This run uses the IHP SG13G2 PDK with a modified .lib file. The gates' delay, capacitance and power values were changed, so the results differ from those of the original IHP SG13G2. The other PDK files (.lef, .gds, wire RC) are unchanged.

### src/rtl/stream_arb_pkg.sv
// Shared constants, FSM encoding and width helper for the stream share arbiter.
package stream_arb_pkg;

    localparam int DATA_W = 32;

    typedef enum logic {
        ARB  = 1'b0,
        XFER = 1'b1
    } arb_state_e;

    // Ceiling log2, never below 1 so single-entry ranges still get a bit.
    function automatic int clog2(input int n);
        int r;
        r = 0;
        for (int v = n - 1; v > 0; v = v >> 1) r++;
        return (r < 1) ? 1 : r;
    endfunction

endpackage

### src/rtl/stream_share_arbiter_if.sv
// Requester, processor and response stream bundle for the stream share arbiter.
interface stream_share_arbiter_if
    import stream_arb_pkg::*;
#(
    parameter int NUM_REQ = 2
);
    logic [NUM_REQ-1:0]             req_valid;
    logic [NUM_REQ-1:0][DATA_W-1:0] req_data;
    logic [NUM_REQ-1:0]             req_last;
    logic [NUM_REQ-1:0]             req_ready;

    logic                           pa_valid;
    logic [DATA_W-1:0]              pa_data;
    logic                           pa_ready;

    logic                           pb_valid;
    logic [DATA_W-1:0]              pb_data;
    logic                           pb_ready;

    logic [NUM_REQ-1:0]             rsp_valid;
    logic [NUM_REQ-1:0][DATA_W-1:0] rsp_data;
    logic [NUM_REQ-1:0]             rsp_ready;

    // master: requesters + processor + response sinks; slave: the arbiter
    modport master (
        output req_valid, req_data, req_last, pa_ready, pb_valid, pb_data, rsp_ready,
        input  req_ready, pa_valid, pa_data, pb_ready, rsp_valid, rsp_data
    );

    modport slave (
        input  req_valid, req_data, req_last, pa_ready, pb_valid, pb_data, rsp_ready,
        output req_ready, pa_valid, pa_data, pb_ready, rsp_valid, rsp_data
    );
endinterface

### src/rtl/stream_arb_tag_fifo.sv
// In-order owner-tag FIFO; a push while full is taken only alongside a pop.
module stream_arb_tag_fifo
    import stream_arb_pkg::*;
#(
    parameter int W     = 1,
    parameter int DEPTH = 8
) (
    input  logic         clk,
    input  logic         reset_n,
    input  logic         push_i,
    input  logic [W-1:0] din_i,
    input  logic         pop_i,
    output logic [W-1:0] dout_o,
    output logic         full_o,
    output logic         empty_o
);
    localparam int AW = clog2(DEPTH);

    logic [W-1:0] mem_q [DEPTH];
    logic [AW:0]  wr_q, rd_q;
    logic         do_push, do_pop;

    assign empty_o = (wr_q == rd_q);
    assign full_o  = (wr_q[AW] != rd_q[AW]) && (wr_q[AW-1:0] == rd_q[AW-1:0]);
    assign do_pop  = pop_i && !empty_o;
    assign do_push = push_i && (!full_o || do_pop);
    assign dout_o  = mem_q[rd_q[AW-1:0]];

    always_ff @(posedge clk or negedge reset_n) begin
        if (!reset_n) begin
            wr_q <= '0;
            rd_q <= '0;
        end else begin
            if (do_push) wr_q <= wr_q + 1'b1;
            if (do_pop)  rd_q <= rd_q + 1'b1;
        end
    end

    always_ff @(posedge clk) begin
        if (do_push) mem_q[wr_q[AW-1:0]] <= din_i;
    end

endmodule

### src/rtl/stream_share_arbiter.sv
// Round-robin burst sharing of one in-order stream processor among NUM_REQ requesters.
// Optional STREAM_SHARE_ARB_STATS_EN adds per-requester word and stall counters.
module stream_share_arbiter
    import stream_arb_pkg::*;
#(
    parameter int NUM_REQ   = 2,
    parameter int BURST_LEN = 16,
    parameter int TAG_DEPTH = 8
) (
    input  logic                  clk,
    input  logic                  reset_n,
    stream_share_arbiter_if.slave bus,
    output logic                  busy,
    output logic                  tag_err
`ifdef STREAM_SHARE_ARB_STATS_EN
    ,
    output logic [NUM_REQ-1:0][DATA_W-1:0] stat_words,
    output logic [DATA_W-1:0]              stat_stall
`endif
);
    localparam int IDW = clog2(NUM_REQ);
    localparam int BCW = clog2(BURST_LEN);

    arb_state_e     state_q, state_d;
    logic [IDW-1:0] grant_q, grant_d;
    logic [IDW-1:0] rr_q, rr_d;
    logic [BCW-1:0] beat_q, beat_d;
    logic           tag_err_q;

    logic           found;
    logic [IDW-1:0] pick;
    logic           xfer, pa_valid_w, accept, last_beat;
    logic           tag_full, tag_empty, tag_pop;
    logic [IDW-1:0] head;

    assign xfer       = (state_q == XFER);
    assign pa_valid_w = xfer && bus.req_valid[grant_q] && !tag_full;
    assign accept     = pa_valid_w && bus.pa_ready;
    assign last_beat  = bus.req_last[grant_q] || (beat_q == BCW'(BURST_LEN - 1));
    assign tag_pop    = bus.pb_valid && bus.pb_ready;
    assign tag_err    = tag_err_q;

    // First valid requester at or after rr_q, wrapping.
    always_comb begin
        found = 1'b0;
        pick  = '0;
        for (int k = 0; k < NUM_REQ; k++) begin
            if (!found && bus.req_valid[(int'(rr_q) + k) % NUM_REQ]) begin
                found = 1'b1;
                pick  = IDW'((int'(rr_q) + k) % NUM_REQ);
            end
        end
    end

    always_ff @(posedge clk or negedge reset_n) begin
        if (!reset_n) begin
            state_q   <= ARB;
            grant_q   <= '0;
            rr_q      <= '0;
            beat_q    <= '0;
            tag_err_q <= 1'b0;
        end else begin
            state_q <= state_d;
            grant_q <= grant_d;
            rr_q    <= rr_d;
            beat_q  <= beat_d;
            if (bus.pb_valid && tag_empty) tag_err_q <= 1'b1;
        end
    end

    always_comb begin
        state_d = state_q;
        grant_d = grant_q;
        rr_d    = rr_q;
        beat_d  = beat_q;
        case (state_q)
            ARB: begin
                if (found) begin
                    grant_d = pick;
                    beat_d  = '0;
                    state_d = XFER;
                end
            end
            XFER: begin
                if (accept) begin
                    beat_d = beat_q + 1'b1;
                    if (last_beat) begin
                        state_d = ARB;
                        rr_d    = (grant_q == IDW'(NUM_REQ - 1)) ? '0 : grant_q + 1'b1;
                    end
                end
            end
            default: state_d = ARB;
        endcase
    end

    // Steering is purely combinational from registered grant and tag head.
    always_comb begin
        bus.req_ready = '0;
        bus.rsp_valid = '0;
        bus.pa_valid  = pa_valid_w;
        bus.pa_data   = bus.req_data[grant_q];
        if (xfer) bus.req_ready[grant_q] = bus.pa_ready && !tag_full;
        bus.pb_ready  = !tag_empty && bus.rsp_ready[head];
        if (!tag_empty) bus.rsp_valid[head] = bus.pb_valid;
        for (int i = 0; i < NUM_REQ; i++) bus.rsp_data[i] = bus.pb_data;
        busy = xfer || !tag_empty;
    end

    stream_arb_tag_fifo #(
        .W     (IDW),
        .DEPTH (TAG_DEPTH)
    ) u_tag_fifo (
        .clk     (clk),
        .reset_n (reset_n),
        .push_i  (accept),
        .din_i   (grant_q),
        .pop_i   (tag_pop),
        .dout_o  (head),
        .full_o  (tag_full),
        .empty_o (tag_empty)
    );

`ifdef STREAM_SHARE_ARB_STATS_EN
    logic [NUM_REQ-1:0][DATA_W-1:0] words_q;
    logic [DATA_W-1:0]              stall_q;

    always_ff @(posedge clk or negedge reset_n) begin
        if (!reset_n) begin
            words_q <= '0;
            stall_q <= '0;
        end else begin
            if (accept) words_q[grant_q] <= words_q[grant_q] + 1'b1;
            if (pa_valid_w && !bus.pa_ready) stall_q <= stall_q + 1'b1;
        end
    end

    assign stat_words = words_q;
    assign stat_stall = stall_q;
`endif

endmodule

### src/flat_wrapper.sv
// flat-port wrapper written by rule: the top's interface ports become plain ports
module stream_share_arbiter_flat import stream_arb_pkg::*;
#(
    parameter int NUM_REQ   = 2,
    parameter int BURST_LEN = 16,
    parameter int TAG_DEPTH = 8
)
  (clk, reset_n, busy, tag_err, bus_req_valid, bus_req_data, bus_req_last, bus_pa_ready, bus_pb_valid, bus_pb_data, bus_rsp_ready, bus_req_ready, bus_pa_valid, bus_pa_data, bus_pb_ready, bus_rsp_valid, bus_rsp_data);
  stream_share_arbiter_if #(.NUM_REQ(NUM_REQ)) bus_i ();
  input  logic clk;
  input  logic reset_n;
  output logic busy;
  output logic tag_err;
  input wire logic [$bits(bus_i.req_valid)-1:0] bus_req_valid;
  input wire logic [$bits(bus_i.req_data)-1:0] bus_req_data;
  input wire logic [$bits(bus_i.req_last)-1:0] bus_req_last;
  input wire logic [$bits(bus_i.pa_ready)-1:0] bus_pa_ready;
  input wire logic [$bits(bus_i.pb_valid)-1:0] bus_pb_valid;
  input wire logic [$bits(bus_i.pb_data)-1:0] bus_pb_data;
  input wire logic [$bits(bus_i.rsp_ready)-1:0] bus_rsp_ready;
  output wire logic [$bits(bus_i.req_ready)-1:0] bus_req_ready;
  output wire logic [$bits(bus_i.pa_valid)-1:0] bus_pa_valid;
  output wire logic [$bits(bus_i.pa_data)-1:0] bus_pa_data;
  output wire logic [$bits(bus_i.pb_ready)-1:0] bus_pb_ready;
  output wire logic [$bits(bus_i.rsp_valid)-1:0] bus_rsp_valid;
  output wire logic [$bits(bus_i.rsp_data)-1:0] bus_rsp_data;
  assign bus_i.req_valid = bus_req_valid;
  assign bus_i.req_data = bus_req_data;
  assign bus_i.req_last = bus_req_last;
  assign bus_i.pa_ready = bus_pa_ready;
  assign bus_i.pb_valid = bus_pb_valid;
  assign bus_i.pb_data = bus_pb_data;
  assign bus_i.rsp_ready = bus_rsp_ready;
  assign bus_req_ready = bus_i.req_ready;
  assign bus_pa_valid = bus_i.pa_valid;
  assign bus_pa_data = bus_i.pa_data;
  assign bus_pb_ready = bus_i.pb_ready;
  assign bus_rsp_valid = bus_i.rsp_valid;
  assign bus_rsp_data = bus_i.rsp_data;
  stream_share_arbiter #(.NUM_REQ(NUM_REQ), .BURST_LEN(BURST_LEN), .TAG_DEPTH(TAG_DEPTH)) u_core (.clk(clk), .reset_n(reset_n), .bus(bus_i), .busy(busy), .tag_err(tag_err));
endmodule
### config.mk
export PLATFORM = ihp-sg13g2
export DESIGN_NAME = stream_share_arbiter_flat
export DESIGN_NICKNAME = d
export VERILOG_FILES = /design/src/rtl/stream_arb_pkg.sv /design/src/rtl/stream_share_arbiter_if.sv /design/src/rtl/stream_arb_tag_fifo.sv /design/src/rtl/stream_share_arbiter.sv /design/src/flat_wrapper.sv
export SDC_FILE = /design/constraint.sdc
export NUM_CORES = 1
export LEC_CHECK = 0
export ABC_AREA = 1
export BUFFER_PORTS_ARGS = -buffer_cell sg13g2_buf_2
export CAP_MARGIN = 20
export CORE_AREA = 24 24 119 122
export CTS_CLUSTER_SIZE = 5
export DETAILED_ROUTE_END_ITERATION = 12
export DIE_AREA = 0 0 143 146
export GPL_ROUTABILITY_DRIVEN = 0
export LIB_FILES = /design/modified/sg13g2_stdcell_typ_1p20V_25C.lib
export PLACE_DENSITY_LB_ADDON = 0.12
export SETUP_SLACK_MARGIN = 0.1
export SLEW_MARGIN = 20
export SYNTH_ARGS = -nofsm -noshare
export SYNTH_HDL_FRONTEND = slang
export SYNTH_HIERARCHICAL = 1
export SYNTH_SLANG_ARGS = --single-unit
### constraint.sdc
create_clock -name clk -period 2.35 [get_ports clk]
set_input_delay 0.3525 -clock clk [delete_from_list [all_inputs] [get_ports clk]]
set_output_delay 0.3525 -clock clk [all_outputs]
set_load 0.02 [all_outputs]
### ihp-sg13g2_excerpts/config.mk
# Some lines of ihp-sg13g2/config.mk
# A value set with ?= is a default, which the design's own settings replace.
export DONT_USE_CELLS += \
sg13g2_lgcp_1 \
sg13g2_sighold \
sg13g2_slgcp_1 \
sg13g2_dfrbp_2
export IO_PLACER_V ?= Metal2
export IO_PLACER_H ?= Metal3
export MIN_ROUTING_LAYER    ?= Metal2
export MAX_ROUTING_LAYER    ?= Metal5
### ihp-sg13g2_excerpts/tech.lef
# Some lines of ihp-sg13g2/lef/sg13g2_tech.lef
LAYER Metal1
  TYPE ROUTING ;
  DIRECTION HORIZONTAL ;
  PITCH 0.42 ;
  WIDTH 0.16 ;
END Metal1
LAYER Metal2
  TYPE ROUTING ;
  DIRECTION VERTICAL ;
  PITCH 0.48 ;
  WIDTH 0.20 ;
END Metal2
LAYER Metal3
  TYPE ROUTING ;
  DIRECTION HORIZONTAL ;
  PITCH 0.42 ;
  WIDTH 0.20 ;
END Metal3
LAYER Metal4
  TYPE ROUTING ;
  DIRECTION VERTICAL ;
  PITCH 0.48 ;
  WIDTH 0.20 ;
END Metal4
LAYER Metal5
  TYPE ROUTING ;
  DIRECTION HORIZONTAL ;
  PITCH 0.42 ;
  WIDTH 0.20 ;
END Metal5
# Some lines of ihp-sg13g2/lef/sg13g2_stdcell.lef
SITE CoreSite
  CLASS CORE ;
  SIZE 0.48 BY 3.78 ;
END CoreSite
### ihp-sg13g2_excerpts/setRC.tcl
# Some lines of ihp-sg13g2/setRC.tcl
# kohm/um and pF/um, for estimates until the routed wires are extracted.
set_layer_rc -layer Metal2 -resistance 2.53519E-03 -capacitance 1.69121E-04
set_layer_rc -layer Metal3 -resistance 1.54329E-03 -capacitance 1.82832E-04
set_layer_rc -layer Metal4 -resistance 6.31424E-04 -capacitance 1.66454E-04
set_layer_rc -layer Metal5 -resistance 6.84051E-04 -capacitance 8.57431E-05
set_wire_rc -signal -resistance 2.07259E-03 -capacitance 1.73072E-04
set_wire_rc -clock -resistance 2.48603E-03 -capacitance 1.44812E-04
### ihp-sg13g2_excerpts/modified/cells.lib
/* modified .lib (not the original values) */
/* Excerpt of the modified library that the flow read. Cells: for some kinds of gate, the type with
   the most total area after synthesis (run 1). Some cells of the worst setup path after layout (run
   1) are included. Delay tables are given for some arcs of that path, cut to the rows and columns
   near its slews and loads. Where several tables fit an arc's edges, the slowest sets its delay;
   tables that set no delay on this path are left out. Further tables are examples, with their first
   few index points only. Everything else is left out. */
/* /design/modified/sg13g2_stdcell_typ_1p20V_25C.lib (modified) */
library (sg13g2_stdcell_typ_1p20V_25C) {
  delay_model : table_lookup;
  capacitive_load_unit (1,pf);
  leakage_power_unit : "1pW";
  time_unit : "1ns";
  voltage_unit : "1V";
  nom_voltage : 1.2;
  power_lut_template (POWER_7x7ds1) {
    variable_1 : input_transition_time;
    variable_2 : total_output_net_capacitance;
  }
  lu_table_template (TIMING_DELAY_7x7ds1) {
    variable_1 : input_net_transition;
    variable_2 : total_output_net_capacitance;
  }
  power_lut_template (passive_POWER_7x1ds1) {
    variable_1 : input_transition_time;
  }
  cell (sg13g2_a21oi_1) {
    area : 9.072;
    cell_leakage_power : 89.2921;
    pin (Y) {
      direction : "output";
      function : "!((A1*A2)+B1)";
    }
    pin (A1) {
      direction : "input";
      capacitance : 0.00313448;
    }
    pin (A2) {
      direction : "input";
      capacitance : 0.00317147;
    }
    pin (B1) {
      direction : "input";
      capacitance : 0.00299342;
    }
  }
  cell (sg13g2_a22oi_1) {
    area : 10.8486;
    pin (Y) {
      direction : "output";
      function : "!((A1*A2)+(B1*B2))";
      timing () {
        related_pin : "B2";
        timing_sense : negative_unate;
        timing_type : combinational;
        when : "(A1 * !A2)";
        cell_fall (TIMING_DELAY_7x7ds1) {
          index_1 ("0.0186, 0.0966, 0.174, 0.3294");
          index_2 ("0.001, 0.0234, 0.039");
          values ( \
            "0.0425613, 0.158065, 0.236821", \
            "0.0736159, 0.209615, 0.289222", \
            "0.0912399, 0.254028, 0.338677", \
            "0.115106, 0.323555, 0.42249" \
          );
        }
      }
    }
    pin (A1) {
      direction : "input";
      capacitance : 0.00322775;
    }
    pin (A2) {
      direction : "input";
      capacitance : 0.00321952;
    }
    pin (B1) {
      direction : "input";
      capacitance : 0.00315938;
    }
    pin (B2) {
      direction : "input";
      capacitance : 0.00313601;
    }
  }
  cell (sg13g2_and2_1) {
    area : 9.072;
    cell_leakage_power : 125.225;
    pin (X) {
      direction : "output";
      function : "(A*B)";
      timing () {
        related_pin : "A";
        timing_sense : positive_unate;
        timing_type : combinational;
        cell_fall (TIMING_DELAY_7x7ds1) {
          index_1 ("0.0186, 0.0966");
          index_2 ("0.001, 0.0234");
          values ( \
            "0.0687842, 0.137004", \
            "0.109724, 0.179644" \
          );
        }
      }
    }
    pin (A) {
      direction : "input";
      capacitance : 0.00363586;
    }
    pin (B) {
      direction : "input";
      capacitance : 0.00362665;
    }
  }
  cell (sg13g2_buf_1) {
    area : 7.2576;
    cell_leakage_power : 86.0473;
    pin (X) {
      direction : "output";
      function : "A";
      timing () {
        related_pin : "A";
        timing_sense : positive_unate;
        timing_type : combinational;
        cell_rise (TIMING_DELAY_7x7ds1) {
          index_1 ("0.0186, 0.0966, 0.174");
          index_2 ("0.001, 0.0234, 0.039");
          values ( \
            "0.0462218, 0.107243, 0.147769", \
            "0.0771661, 0.138782, 0.179374", \
            "0.0965228, 0.158824, 0.199339" \
          );
        }
      }
      internal_power () {
        related_pin : "A";
        rise_power (POWER_7x7ds1) {
          index_1 ("0.0186, 0.0966, 0.174");
          index_2 ("0.001, 0.0234, 0.039");
          values ( \
            "0.00674302, 0.00722682, 0.00721439", \
            "0.0064228, 0.00681935, 0.00690997", \
            "0.00646763, 0.00675853, 0.0067687" \
          );
        }
      }
    }
    pin (A) {
      direction : "input";
      capacitance : 0.00328192;
    }
  }
  cell (sg13g2_dfrbpq_1) {
    area : 48.9888;
    cell_leakage_power : 561.568;
    pin (Q) {
      direction : "output";
      function : "IQ";
      timing () {
        related_pin : "CLK";
        timing_sense : non_unate;
        timing_type : rising_edge;
        cell_rise (TIMING_DELAY_7x7ds1) {
          index_1 ("0.0186, 0.0966");
          index_2 ("0.001, 0.0234, 0.039");
          values ( \
            "0.175069, 0.248143, 0.296657", \
            "0.217149, 0.290866, 0.33951" \
          );
        }
      }
    }
    pin (CLK) {
      direction : "input";
      capacitance : 0.00398834;
      internal_power () {
        rise_power (passive_POWER_7x1ds1) {
          index_1 ("0.0186, 0.0966, 0.174");
          values ( \
            "0.0118201, 0.0114067, 0.011435" \
          );
        }
      }
    }
    pin (D) {
      direction : "input";
      capacitance : 0.00204425;
    }
    pin (RESET_B) {
      direction : "input";
      capacitance : 0.00732479;
    }
    ff (IQ,IQN) {
      clear : "RESET_B'";
      clocked_on : "CLK";
      next_state : "D";
    }
  }
  cell (sg13g2_inv_1) {
    area : 5.4432;
    cell_leakage_power : 61.7431;
    pin (Y) {
      direction : "output";
      function : "!(A)";
      timing () {
        related_pin : "A";
        timing_sense : negative_unate;
        timing_type : combinational;
        cell_fall (TIMING_DELAY_7x7ds1) {
          index_1 ("0.0186, 0.0966");
          index_2 ("0.001, 0.0234");
          values ( \
            "0.0165036, 0.059883", \
            "0.0329379, 0.0978155" \
          );
        }
      }
    }
    pin (A) {
      direction : "input";
      capacitance : 0.00381371;
    }
  }
  cell (sg13g2_mux2_1) {
    area : 18.144;
    cell_leakage_power : 179.827;
    pin (X) {
      direction : "output";
      function : "(!S*A0)+(S*A1)";
      timing () {
        related_pin : "A0";
        timing_sense : positive_unate;
        timing_type : combinational;
        cell_rise (TIMING_DELAY_7x7ds1) {
          index_1 ("0.0186, 0.0966, 0.174");
          index_2 ("0.001, 0.0234");
          values ( \
            "0.109645, 0.207655", \
            "0.158932, 0.257404", \
            "0.192472, 0.292183" \
          );
        }
      }
      internal_power () {
        related_pin : "S";
        rise_power (POWER_7x7ds1) {
          index_1 ("0.0186, 0.0966");
          index_2 ("0.001, 0.0234");
          values ( \
            "0.00989368, 0.0103085", \
            "0.00979412, 0.0101879" \
          );
        }
      }
    }
    pin (A0) {
      direction : "input";
      capacitance : 0.0035313;
    }
    pin (A1) {
      direction : "input";
      capacitance : 0.00366345;
    }
    pin (S) {
      direction : "input";
      capacitance : 0.00641389;
    }
  }
  cell (sg13g2_nand2_1) {
    area : 7.2576;
    cell_leakage_power : 86.1203;
    pin (Y) {
      direction : "output";
      function : "!(A*B)";
      timing () {
        related_pin : "A";
        timing_sense : negative_unate;
        timing_type : combinational;
        cell_fall (TIMING_DELAY_7x7ds1) {
          index_1 ("0.0186, 0.0966");
          index_2 ("0.001, 0.0234");
          values ( \
            "0.0370836, 0.152695", \
            "0.0651054, 0.203687" \
          );
        }
      }
    }
    pin (A) {
      direction : "input";
      capacitance : 0.00395372;
    }
    pin (B) {
      direction : "input";
      capacitance : 0.00408002;
    }
  }
  cell (sg13g2_nor2_1) {
    area : 7.2576;
    cell_leakage_power : 72.9727;
    pin (Y) {
      direction : "output";
      function : "!(A+B)";
    }
    pin (A) {
      direction : "input";
      capacitance : 0.00422655;
    }
    pin (B) {
      direction : "input";
      capacitance : 0.00405749;
    }
  }
  cell (sg13g2_nor3_2) {
    area : 16.3296;
    pin (Y) {
      direction : "output";
      function : "!(A+B+C)";
      timing () {
        related_pin : "A";
        timing_sense : negative_unate;
        timing_type : combinational;
        cell_fall (TIMING_DELAY_7x7ds1) {
          index_1 ("0.0186, 0.0966, 0.174");
          index_2 ("0.001, 0.0468");
          values ( \
            "0.0252216, 0.0778318", \
            "0.054349, 0.123141", \
            "0.0713813, 0.158322" \
          );
        }
      }
    }
    pin (A) {
      direction : "input";
      capacitance : 0.00800597;
    }
    pin (B) {
      direction : "input";
      capacitance : 0.007995;
    }
    pin (C) {
      direction : "input";
      capacitance : 0.00774487;
    }
  }
  cell (sg13g2_o21ai_1) {
    area : 9.072;
    cell_leakage_power : 146.902;
    pin (Y) {
      direction : "output";
      function : "!((A1+A2)*B1)";
      timing () {
        related_pin : "B1";
        timing_sense : negative_unate;
        timing_type : combinational;
        when : "(!A1 * A2)";
        cell_rise (TIMING_DELAY_7x7ds1) {
          index_1 ("0.0186, 0.0966");
          index_2 ("0.001, 0.0234");
          values ( \
            "0.0264734, 0.104902", \
            "0.0504919, 0.148729" \
          );
        }
      }
    }
    pin (A1) {
      direction : "input";
      capacitance : 0.00418072;
    }
    pin (A2) {
      direction : "input";
      capacitance : 0.00414234;
    }
    pin (B1) {
      direction : "input";
      capacitance : 0.00397994;
    }
  }
  cell (sg13g2_or3_2) {
    area : 14.5152;
    cell_leakage_power : 202.758;
    pin (X) {
      direction : "output";
      function : "(A+B+C)";
      timing () {
        related_pin : "A";
        timing_sense : positive_unate;
        timing_type : combinational;
        cell_rise (TIMING_DELAY_7x7ds1) {
          index_1 ("0.0186, 0.0966");
          index_2 ("0.001, 0.0468");
          values ( \
            "0.0603196, 0.119982", \
            "0.0957785, 0.156013" \
          );
        }
      }
    }
    pin (A) {
      direction : "input";
      capacitance : 0.00312868;
    }
    pin (B) {
      direction : "input";
      capacitance : 0.00305106;
    }
    pin (C) {
      direction : "input";
      capacitance : 0.00290002;
    }
  }
  cell (sg13g2_tiehi) {
    area : 7.2576;
    cell_leakage_power : 70.8406;
    pin (L_HI) {
      direction : "output";
      function : "1";
    }
  }
  cell (sg13g2_xor2_1) {
    area : 14.5152;
    cell_leakage_power : 136.765;
    pin (X) {
      direction : "output";
      function : "(A^B)";
      timing () {
        related_pin : "A";
        timing_sense : non_unate;
        timing_type : combinational;
        cell_rise (TIMING_DELAY_7x7ds1) {
          index_1 ("0.0186, 0.0966, 0.174");
          index_2 ("0.001, 0.0234, 0.039");
          values ( \
            "0.0458064, 0.14872, 0.219206", \
            "0.0681249, 0.174538, 0.245253", \
            "0.081783, 0.196271, 0.267578" \
          );
        }
      }
    }
    pin (A) {
      direction : "input";
      capacitance : 0.00706668;
    }
    pin (B) {
      direction : "input";
      capacitance : 0.0063168;
    }
  }
}
Results with the modified .lib:
; The excerpt's cells in the synthesized netlist (run 1)
[synth_cells_by_type]
columns = cell, count, area_um2
row1 = dfrbpq_1, 24, 1175.7
row2 = mux2_1, 32, 580.6
row3 = buf_1, 64, 464.5
row4 = nor2_1, 29, 210.5
row5 = inv_1, 24, 130.6
row6 = o21ai_1, 12, 108.9
row7 = xor2_1, 6, 87.1
row8 = nand2_1, 10, 72.6
row9 = nor3_2, 3, 49.0
row10 = a21oi_1, 5, 45.4
row11 = or3_2, 2, 29.0
row12 = a22oi_1, 2, 21.7
row13 = and2_1, 1, 9.1
row14 = tiehi, 1, 7.3
row15 = types not in the excerpt (15), 52, 542.5
row16 = all cells, 267, 3534.4

; Cell delays on the worst setup path of the routed design (run 1)
; With extracted wires. A load is pins plus wire; the timer also models wire resistance, so a delay can differ from the table's value at that load.
[layout_path_start]
path_kind = register to register
launch_clock_arrival_ns = 0.1831
[layout_path_arcs]
columns = cell, arc, edge_in_out, input_wire_delay_ns, input_slew_ns, output_load_pF, cell_delay_ns, out_arrival_ns
row1 = dfrbpq_1, CLK -> Q, rise -> rise, 0.0000, 0.0455, 0.0192, 0.2489, 0.4320
row2 = inv_1, A -> Y, rise -> fall, 0.0003, 0.0957, 0.0201, 0.0877, 0.5201
row3 = nor2_1, B -> Y, fall -> rise, 0.0002, 0.0707, 0.0180, 0.1513, 0.6715
row4 = a22oi_1, B2 -> Y, rise -> fall, 0.0002, 0.1596, 0.0046, 0.1129, 0.7846
row5 = and2_1, A -> X, fall -> fall, 0.0000, 0.0962, 0.0041, 0.1192, 0.9039
row6 = a22oi_1, A2 -> Y, fall -> rise, 0.0000, 0.0313, 0.0162, 0.1912, 1.0951
row7 = nor2_1, A -> Y, rise -> fall, 0.0001, 0.2084, 0.0052, 0.0862, 1.1815
row8 = nor3_1, B -> Y, fall -> rise, 0.0000, 0.0570, 0.0091, 0.1498, 1.3314
row9 = nor2b_2, B_N -> Y, rise -> rise, 0.0001, 0.1421, 0.0139, 0.1630, 1.4944
row10 = nor3_2, A -> Y, rise -> fall, 0.0001, 0.0739, 0.0237, 0.0776, 1.5721
row11 = nor2_2, B -> Y, fall -> rise, 0.0002, 0.0568, 0.0250, 0.1157, 1.6880
row12 = nand2_2, A -> Y, rise -> fall, 0.0002, 0.1151, 0.0301, 0.1625, 1.8507
row13 = nor2_2, B -> Y, fall -> rise, 0.0003, 0.1480, 0.0094, 0.0900, 1.9410
row14 = nand2_1, A -> Y, rise -> fall, 0.0000, 0.0722, 0.0049, 0.0794, 2.0206
row15 = o21ai_1, B1 -> Y, fall -> rise, 0.0000, 0.0637, 0.0028, 0.0476, 2.0682
[layout_path_end]
t_arrival_ns = 2.0682
t_required_ns = 2.3918
slack_ns = 0.3236

Results with the modified .lib:
==> results.cfg, run 1 <==
[timing]
report.final.setup_viol = 0
fmax_mhz = 493.5
max_slew.worst_pin.slew_ns = 0.3244
report.final.slew_viol_count = 0
slew_headroom = 0.8706
finalCriticalPeriod_ns = 2.026
grt_setup_unrepaired = false
hold_viol_final = 0
clock_skew_ns = 0.005363
fanout_violations = 0
setup-tns-final_ns = 0
crit_share_post_route = 0.8623

[logic_synthesis]
ys_warn_count = 5
netlist_area_mm2 = 0.003534
synthXorXnorAreaFrac = 0.04107
yosysSeqAreaShare = 0.3327
ys_ff_latch = 24
netlist-cell-type-count = 29
synth_compound_area_frac = 0.06158
postSynthAreaPerCell_um2 = 13.24
largest_family_of_logic_cells_by_synthesized_area = simple AND/OR/NAND/NOR gates
muxShareOfSynthArea = 0.1643
postSynthCellCount = 267
synthSimpleGateAreaFrac = 0.2115

[power]
power-per-cell-area_mw_per_mm2 = 578.7
static-leakage-power_uw = 0.3679
irDropWorstVdd_uv = 3896

[finish]
post_route_cell_area_mm2 = 0.004246
synthToLayoutAreaGrowth_pct = 20.12
insertedDiodeCount = 0
drive_gt1_frac = 0.4114
nets = 441

[global_route]
number_of_antenna_violations_at_the_first_check_in_global_routing = 0
grt.overflow.total = 0
grt_use_metal2 = 0.1211
grt_pass1_vias = 1913
grt_util_metal4 = 0.001087
track_usage = 0.06102
busiest_layer = Metal2
grt_first_pass_wirelength_mm = 13.63
grtUsagemetal3 = 0.1211
pin_count_of_the_biggest_net_entering_global_routing = 9

[worst_setup_path]
critical_path.reg2reg.startpoint = u_core/u_tag_fifo/rd_q[1]
timing.rr.end = u_core/u_tag_fifo/mem_q[5]
cp_data_arrival_time_ns = 2.07
minimum_setup_slack_among_reg_to_reg_paths_ns = 0.32
worst_r2r_path_depth = 14
worst_setup_path_end_kind = flip-flop
worstPathRequired_ns = 2.39
setup.worst_path.class = reg2reg
critPathLaunchType = flip-flop
critPathMaxFanout = 5

[worst_hold_path]
min_delay_path_depth = 1
holdPathEnd = u_core/u_tag_fifo/wr_q[3]
hold_path.startpoint = u_core/u_tag_fifo/wr_q[3]
min_path_type = reg2reg

[floorplan]
design.die.area_mm2 = 0.02088
initial_core_util = 0.3955
coreArea_mm2 = 0.008936
die-width_um = 143
tap_cells = 0
top_level_ports = 210
placement_rows = 25
die_height_um = 146

[clocking]
cts.path.max_buffers = 2
cts_hold_buffers = 0
tritoncts_clock_tree = built
cts-buffers-inserted = 5
cts-root-buf = sg13g2_buf_4
htree_levels = 2
cts_clock_pin_slew_for_the_worst_setup_and_hold_paths_ns = 0.05
clock-sinks = 24
worstSkewPairLatency_ns = 0.19

[routing]
via_count = 1735
ant_nets = 0
drt-pass1-iter-count = 4
via_per_inst = 5.210
dr.first_iter.drc_count = 66
remaining_drc_errors = 0
wirelength_mm = 9.399
final_routed_wire_length_divided_by_cell_count_um = 28.23

[flow_run]
max_cap_violations = 0

[status]
status = finished clean

[place]
port_buffers = 113
place_hpwl_mm = 8.220
placedInstanceArea_mm2 = 0.004160
==> cell type report <==
| type | count | area, um2 |
|---|---|---|
| multi-input combinational | 148 | 1702 |
| inverter | 26 | 145.2 |
| clock buffer | 5 | 72.58 |
| sequential | 24 | 1178 |
| timing repair buffer | 122 | 1090 |
| tie | 8 | 58.06 |
| fill | 543 | 4690 |
==> metrics by stage <==
step / hold WS [ns] / power [uW] / util / cells / setup slack, ns
floorplan: 0.2910 / 1933 / - / 274 / 0.2881
CTS: 0.3247 / 2471 / 0.4737 / 333 / 0.2329
detailed placement: 0.3070 / 2269 / 0.4656 / 328 / 0.2555
finish: 0.3190 / 2457 / 0.4751 / 333 / 0.3236
global placement: 0.3115 / 2268 / 0.4656 / 328 / 0.3340
global route: 0.3390 / 2624 / 0.4751 / 333 / 0.1198
==> layer usage <==
| metal | share of wire | vias up | routed length [um] |
|---|---|---|---|
| Metal5 | 0 | - | 0 |
| Metal4 | 0.0038 | 0 | 36 |
| Metal3 | 0.54 | 14 | 5122 |
| Metal2 | 0.45 | 773 | 4241 |
| Metal1 | - | 948 | - |
==> Yosys cell counts <==
library cell / instances / area (um2)
sg13g2_or4_2: 1 / 16.33
sg13g2_nor2b_1: 8 / 72.58
sg13g2_nor3_2: 3 / 48.99
sg13g2_nand2_2: 2 / 21.77
sg13g2_a21oi_2: 1 / 14.52
sg13g2_buf_8: 1 / 23.59
sg13g2_nand3_1: 1 / 9.072
sg13g2_nand2_1: 10 / 72.58
sg13g2_nor3_1: 18 / 163.3
sg13g2_inv_1: 24 / 130.6
sg13g2_mux2_1: 32 / 580.6
sg13g2_inv_2: 2 / 14.52
sg13g2_a21oi_1: 5 / 45.36
sg13g2_nor4_1: 2 / 21.77
sg13g2_nand2b_1: 2 / 18.14
sg13g2_xor2_1: 6 / 87.09
sg13g2_and2_1: 1 / 9.072
sg13g2_nor2_1: 29 / 210.5
sg13g2_buf_2: 3 / 27.22
sg13g2_tiehi: 1 / 7.258
sg13g2_buf_1: 64 / 464.5
sg13g2_o21ai_1: 12 / 108.9
sg13g2_nor2_2: 5 / 54.43
sg13g2_dfrbpq_1: 24 / 1176
sg13g2_xnor2_1: 4 / 58.06
sg13g2_a22oi_1: 2 / 21.70
sg13g2_a221oi_1: 1 / 14.52
sg13g2_or3_2: 2 / 29.03
sg13g2_a21o_1: 1 / 12.70
==> worst max-delay path: stages (launching register included) <==
cell	delay [ns]
sg13g2_dfrbpq_1	0.25
sg13g2_inv_1	0.09
sg13g2_nor2_1	0.15
sg13g2_a22oi_1	0.11
sg13g2_and2_1	0.12
sg13g2_a22oi_1	0.19
sg13g2_nor2_1	0.09
sg13g2_nor3_1	0.15
sg13g2_nor2b_2	0.16
sg13g2_nor3_2	0.08
sg13g2_nor2_2	0.12
sg13g2_nand2_2	0.16
sg13g2_nor2_2	0.09
sg13g2_nand2_1	0.08
sg13g2_o21ai_1	0.05
==> power breakdown <==
group	internal, uW	switching, uW
Sequential	885	144
Clock	93.2	104
Combinational	528	703
Total	1510	951
==> cell usage in the layout, fill, tap and decap left out, drive strengths merged, types with 2 or more instances in the layout <==
cell | synthesis | layout
nor3 | 21 | 21
nor2b | 8 | 8
inv | 26 | 26
nand2b | 2 | 2
xor2 | 6 | 6
buf | 68 | 127
or3 | 2 | 2
tiehi | 1 | 8
dfrbpq | 24 | 24
a21oi | 6 | 6
a22oi | 2 | 2
nand2 | 12 | 12
nor4 | 2 | 2
nor2 | 34 | 34
mux2 | 32 | 32
o21ai | 12 | 12
xnor2 | 4 | 4
==> sequential cells by signal, indices dropped and copies added, names as in the netlist <==
signal and count:
u_core/u_tag_fifo/rd_q 4, u_core/u_tag_fifo/mem_q 8, u_core/beat_q 4, u_core/grant_q 1, u_core/u_tag_fifo/wr_q 4, u_core/rr_q 1
u_core/state_q 1, u_core/tag_err 1
==> how the worst max path moves through the flow <==
stage                     slack [ns]                       from  depth (start not counted)                         end
final                           0.32  u_core/u_tag_fifo/rd_q[1]                         14  u_core/u_tag_fifo/mem_q[5]
after floorplan                 0.29  u_core/u_tag_fifo/rd_q[0]                         14  u_core/u_tag_fifo/mem_q[3]
after CTS                       0.23  u_core/u_tag_fifo/rd_q[0]                         14  u_core/u_tag_fifo/mem_q[3]
after detailed placement        0.26  u_core/u_tag_fifo/rd_q[0]                         13  u_core/u_tag_fifo/mem_q[1]
after global placement          0.33  u_core/u_tag_fifo/rd_q[0]                         13  u_core/u_tag_fifo/mem_q[1]
after global routing            0.12  u_core/u_tag_fifo/rd_q[1]                         13  u_core/u_tag_fifo/mem_q[1]
==> repair_timing <==
action,CTS,global route
setup buffers,0,0
gates resized for setup,0,3
endpoints found under the setup margin,0,5
==> kinds of logic after synthesis <==
| logic type | Yosys count |
|---|---|
| compound gates | 22 |
| xor+xnor | 10 |
| buf+inv | 94 |
| flops | 24 |
| mux | 32 |
| other cells | 1 |
| simple gates | 84 |
Note: power is estimated with default switching activity, not from simulation.
==> run 2: changes to the inputs <==
REMOVE_ABC_BUFFERS = 1   (was default)
Results with the modified .lib:
==> results.cfg, run 2 (synthesis gave the netlist of run 1 again) <==
[global_route]
grt_pass1_vias = 1857
track_usage = 0.07865
grt_first_pass_wirelength_mm = 16.16
pin_count_of_the_biggest_net_entering_global_routing = 9
number_of_antenna_violations_at_the_first_check_in_global_routing = 0
grt.overflow.total = 0

[timing]
fanout_violations = 0
max_slew.worst_pin.slew_ns = 0.3222
report.final.setup_viol = 0
holdWs_ns = 0.3195
clock_skew_ns = 0.001084
setup-tns-final_ns = 0
slew_headroom = 0.8715
finalCriticalPeriod_ns = 1.982
hold_viol_final = 0
fmax_mhz = 504.4
grt_setup_unrepaired = false
crit_share_post_route = 0.8436
report.final.slew_viol_count = 0

[routing]
final_routed_wire_length_divided_by_cell_count_um = 37.53
ant_nets = 0
drt-pass1-iter-count = 4
dr.first_iter.drc_count = 90
wirelength_mm = 12.57
remaining_drc_errors = 0
via_per_inst = 5.543
via_count = 1857

[floorplan]
die_height_um = 146
coreArea_mm2 = 0.008936
design.die.area_mm2 = 0.02088
initial_core_util = 0.3955
placement_rows = 25
top_level_ports = 210
tap_cells = 0
die-width_um = 143

[worst_setup_path]
cp_data_arrival_time_ns = 2.03
critical_path.reg2reg.startpoint = u_core/u_tag_fifo/rd_q[1]
worst_setup_path_end_kind = flip-flop
critPathMaxFanout = 4
worst_r2r_path_depth = 14
worstPathRequired_ns = 2.40
critPathLaunchType = flip-flop
minimum_setup_slack_among_reg_to_reg_paths_ns = 0.37
endpoint = u_core/u_tag_fifo/mem_q[3]
critical_path_startpoint = u_core/u_tag_fifo/rd_q[1]
timing.rr.end = u_core/u_tag_fifo/mem_q[3]
setup.worst_path.class = reg2reg

[clocking]
worstSkewPairLatency_ns = 0.19
htree_levels = 2
cts-buffers-inserted = 5
cts_hold_buffers = 0
cts-root-buf = sg13g2_buf_4
cts.path.max_buffers = 2
clock-sinks = 24
tritoncts_clock_tree = built
cts_clock_pin_slew_for_the_worst_setup_and_hold_paths_ns = 0.05

[place]
port_buffers = 113
place_hpwl_mm = 11.36

[power]
netSwitchingPower_uw = 954.1
power-per-cell-area_mw_per_mm2 = 581.1
static-leakage-power_uw = 0.3593
netSwitchingFraction = 0.3861
clockPowerShare = 0.082
irDropWorstVdd_uv = 4680
p_int_uw = 1517
power.sequential.fraction = 0.414
power.share.combinational = 0.504

[worst_hold_path]
hold_path.startpoint = u_core/u_tag_fifo/wr_q[3]
min_path_type = reg2reg

[flow_run]
max_cap_violations = 0

[finish]
mostFrequentLayoutCell = sg13g2_buf_2
drive_gt1_frac = 0.4060
final_core_utilization = 0.4759
sequential_cell_area_mm2 = 0.001178
synthToLayoutAreaGrowth_pct = 20.33
insertedDiodeCount = 0
fillCellCount = 567
nets = 443
layout_common_cells = 113 x sg13g2_buf_2, 32 x sg13g2_mux2_1, 29 x sg13g2_nor2_1, 24 x sg13g2_inv_1, 23 x sg13g2_dfrbpq_1
largest_register_ff_count = 8
multi_input_comb_area_mm2 = 0.001695

[status]
status = finished clean
-- run 2: cell count changes in the layout (fill, tap and decap cells not counted), sizes merged --
| cell | delta |
|---|---|
| buf | +2 |
-- run 2: repair_timing --
action | CTS | global route
setup buffers | 0 | 3
hold endpoints to repair | 0 | 0
resized for setup | 0 | 2
endpoints found under the setup margin | 0 | 13
-- run 2: area by class of cell --
type	instances	share of cell area
clock buffer	5	0.01706
multi-input combinational	148	0.3985
timing repair buffer	124	0.2598
inverter	26	0.03413
sequential	24	0.2769
tie	8	0.01365
-- run 2: metrics by stage --
stage | power [uW] | cells | setup slack [ns] | cell area (um2)
CTS | 2469 | 332 | 0.1972 | 4226
global route | 2632 | 335 | 0.1249 | 4253
floorplan | 1880 | 206 | 0.1584 | 3070
detailed placement | 2262 | 327 | 0.2164 | 4153
finish | 2471 | 335 | 0.3675 | 4253
global placement | 2258 | 327 | 0.3358 | 4153
-- run 2: worst min path at each step --
stage                                endpoint  slack, ns  cells after the start
finish              u_core/u_tag_fifo/wr_q[3]       0.32                      1
global route                 u_core/beat_q[2]       0.33                      1
CTS                 u_core/u_tag_fifo/wr_q[3]       0.32                      1
detailed placement  u_core/u_tag_fifo/wr_q[3]       0.31                      1
global placement    u_core/u_tag_fifo/wr_q[3]       0.31                      1
floorplan           u_core/u_tag_fifo/wr_q[3]       0.29                      1
-- run 2: worst max-delay path, stage by stage (launching register included) --
cell and delay [ns]:
sg13g2_dfrbpq_1 0.25, sg13g2_inv_1 0.09, sg13g2_nor2_1 0.16, sg13g2_a22oi_1 0.12, sg13g2_and2_1 0.12, sg13g2_a22oi_1 0.18
sg13g2_nor2_1 0.08, sg13g2_nor3_1 0.15, sg13g2_nor2b_2 0.16, sg13g2_nor3_2 0.07, sg13g2_nor2_2 0.10, sg13g2_inv_1 0.04
sg13g2_nor3_1 0.17, sg13g2_nand2_1 0.11, sg13g2_o21ai_1 0.05
-- run 2: power groups by stage --
stage / registers [uW] / logic, uW / clock network [uW]
after floorplan: 1070 / 814 / 0
after global placement: 1030 / 1230 / 0
after detailed placement: 1030 / 1230 / 0
after CTS: 1020 / 1230 / 211
after global routing: 1050 / 1360 / 226
final: 1020 / 1250 / 203
-- run 2: routing by layer --
layer,global-route usage,wire (um)
Metal3,0.1225,5255
Metal2,0.1733,6251
Metal5,0.01822,764
Metal4,0.003913,302
==> run 3: changes to the inputs <==
clock period = 1.9 ns   (was 2.35 ns; I/O delays follow)
Results with the modified .lib:
==> results.cfg, run 3 (synthesis gave the netlist of run 1 again) <==
[status]
status = finished clean

[routing]
via_count = 1965
remaining_drc_errors = 0
ant_nets = 0
dr_wl_metal4_um = 311
detailed_routed_wire_length_on_metal3_mm = 5.045
wirelength_mm = 12.82
wl_metal2_mm = 6.485
dr.first_iter.drc_count = 116
drt-pass1-iter-count = 4
via_per_inst = 5.489
final_routed_wire_length_divided_by_cell_count_um = 35.80

[worst_setup_path]
setup.worst_path.class = reg2reg
critical_path.reg2reg.startpoint = u_core/u_tag_fifo/rd_q[0]
cpMaxStageDelayCell = sg13g2_dfrbpq_2
worst_setup_path_end_kind = flip-flop
critical_path_startpoint = u_core/u_tag_fifo/rd_q[0]
worstPathRequired_ns = 1.95
cp_data_arrival_time_ns = 1.87
crit_path_cell_trace = buf_2 > buf_2 > a21oi_2 > o21ai_1 > a22oi_1 > buf_2 > inv_2 > nor2_2 > nor3_2 > nor2b_2 > nor3_2 > nor2_2 > nand2_2 > nor2_2 > nand2_2 > o21ai_1
timing.rr.end = u_core/u_tag_fifo/mem_q[5]
worst_r2r_path_depth = 16
critPathLaunchType = flip-flop
endpoint = u_core/u_tag_fifo/mem_q[5]
cp_slowest_stage_delay_ns = 0.27
minimum_setup_slack_among_reg_to_reg_paths_ns = 0.08
critPathMaxFanout = 6

[clocking]
worstSkewPairLatency_ns = 0.19
cts-buffers-inserted = 5
clock-sinks = 24
cts_hold_buffers = 0
cts.path.max_buffers = 2
tritoncts_clock_tree = built
htree_levels = 2
cts_clock_pin_slew_for_the_worst_setup_and_hold_paths_ns = 0.05
cts-root-buf = sg13g2_buf_4

[global_route]
grt_use_metal2 = 0.1878
grt.overflow.total = 0
grt_first_pass_wirelength_mm = 17.14
grt_util_metal4 = 0.003478
track_usage = 0.08247
busiest_layer = Metal2
grt_pass1_vias = 2018
grtUsagemetal3 = 0.1197
pin_count_of_the_biggest_net_entering_global_routing = 9
number_of_antenna_violations_at_the_first_check_in_global_routing = 0

[finish]
largest_register_ff_count = 8
synthToLayoutAreaGrowth_pct = 26.95
layout_common_cells = 119 x sg13g2_buf_2, 32 x sg13g2_mux2_1, 28 x sg13g2_buf_1, 24 x sg13g2_nor2_1, 22 x sg13g2_dfrbpq_1
drive_gt1_frac = 0.4358
mostFrequentLayoutCell = sg13g2_buf_2
insertedDiodeCount = 0
nets = 466
layout.cells.non_filler = 358
final_core_utilization = 0.5021

[place]
dp_worst_setup_slack_ns = -0.06706
placed_cells_incl_taps = 342
place_hpwl_mm = 11.49
port_buffers = 113

[floorplan]
tap_cells = 0
placement_rows = 25
design.die.area_mm2 = 0.02088
die-width_um = 143
top_level_ports = 210
coreArea_mm2 = 0.008936
initial_core_util = 0.3955
die_height_um = 146

[power]
power-per-cell-area_mw_per_mm2 = 727.6
static-leakage-power_uw = 0.3430
p_total_uw = 3265
irDropWorstVdd_uv = 17320

[timing]
fmax_mhz = 549.8
slew_headroom = 0.9039
report.final.slew_viol_count = 0
grt_setup_unrepaired = true
setup-tns-final_ns = 0
clock_skew_ns = 0.002684
finalCriticalPeriod_ns = 1.819
fanout_violations = 0
max_slew.worst_pin.slew_ns = 0.2410
report.final.setup_viol = 0
hold_viol_final = 0
crit_share_post_route = 0.9573
postLayoutSetupSlackWorst_ns = 0.08111

[worst_hold_path]
min_path_type = reg2reg
min_delay_path_depth = 1

[flow_run]
max_cap_violations = 0
## run 3: cell types whose count changed in the layout (fill, tap and decap cells not counted), moves of 2 or more
cell	change
sg13g2_buf_1	+17
sg13g2_buf_2	+6
sg13g2_nor2_1	-5
sg13g2_nor2_2	+5
sg13g2_inv_1	-3
sg13g2_inv_2	+2
sg13g2_nand2_1	-2
sg13g2_nand2_2	+2
sg13g2_nor3_1	-2
sg13g2_nor3_2	+2
## run 3: power breakdown
group          total (uW)  switching [uW]  internal [uW]
Clock                 249             133            115
Sequential           1260             162           1100
Combinational        1760             973            785
## run 3: metrics by stage
step / cell area, um2 / hold WS [ns]
final: 4487 / 0.3205
after global routing: 4487 / 0.3116
after CTS: 4384 / 0.3135
after detailed placement: 4262 / 0.3015
after global placement: 4262 / 0.3012
after floorplan: 3070 / 0.2910
## run 3: what timing repair did
item / 4_1_cts / 5_1_grt
setup buffers: 3 / 8
endpoints found under the setup margin: 16 / 22
pin swaps: 2 / 11
resized for setup: 7 / 16
## run 3: final cells by class
cell class | count | area (um2)
timing repair buffer | 147 | 1283
fill | 561 | 4449
inverter | 26 | 154.2
multi-input combinational | 148 | 1740
sequential | 24 | 1179
clock buffer | 5 | 72.58
tie | 8 | 58.06
## run 3: how the worst min path moves through the flow
stage                                    from                   endpoint  slack [ns]
floorplan           u_core/u_tag_fifo/wr_q[3]  u_core/u_tag_fifo/wr_q[3]        0.29
global placement    u_core/u_tag_fifo/wr_q[3]  u_core/u_tag_fifo/wr_q[3]        0.30
detailed placement  u_core/u_tag_fifo/wr_q[3]  u_core/u_tag_fifo/wr_q[3]        0.30
CTS                              bus_pb_valid             u_core/tag_err        0.31
global route                     bus_pb_valid             u_core/tag_err        0.31
finish              u_core/u_tag_fifo/wr_q[3]  u_core/u_tag_fifo/wr_q[3]        0.32
## run 3: worst max-delay path: cells and delay by family, from the launching register on
kind / cells / cell delay [ns]
AO/OA/AOI/OAI: 4 / 0.32
buffers and inverters: 4 / 0.31
flip-flops: 1 / 0.27
AND/OR/NAND/NOR: 8 / 0.77
## run 3: per-layer routing
metal | vias to the layer above | share of wire
Metal5 | - | 0.076
Metal4 | 21 | 0.024
Metal3 | 49 | 0.39
Metal2 | 899 | 0.51
Metal1 | 996 | -
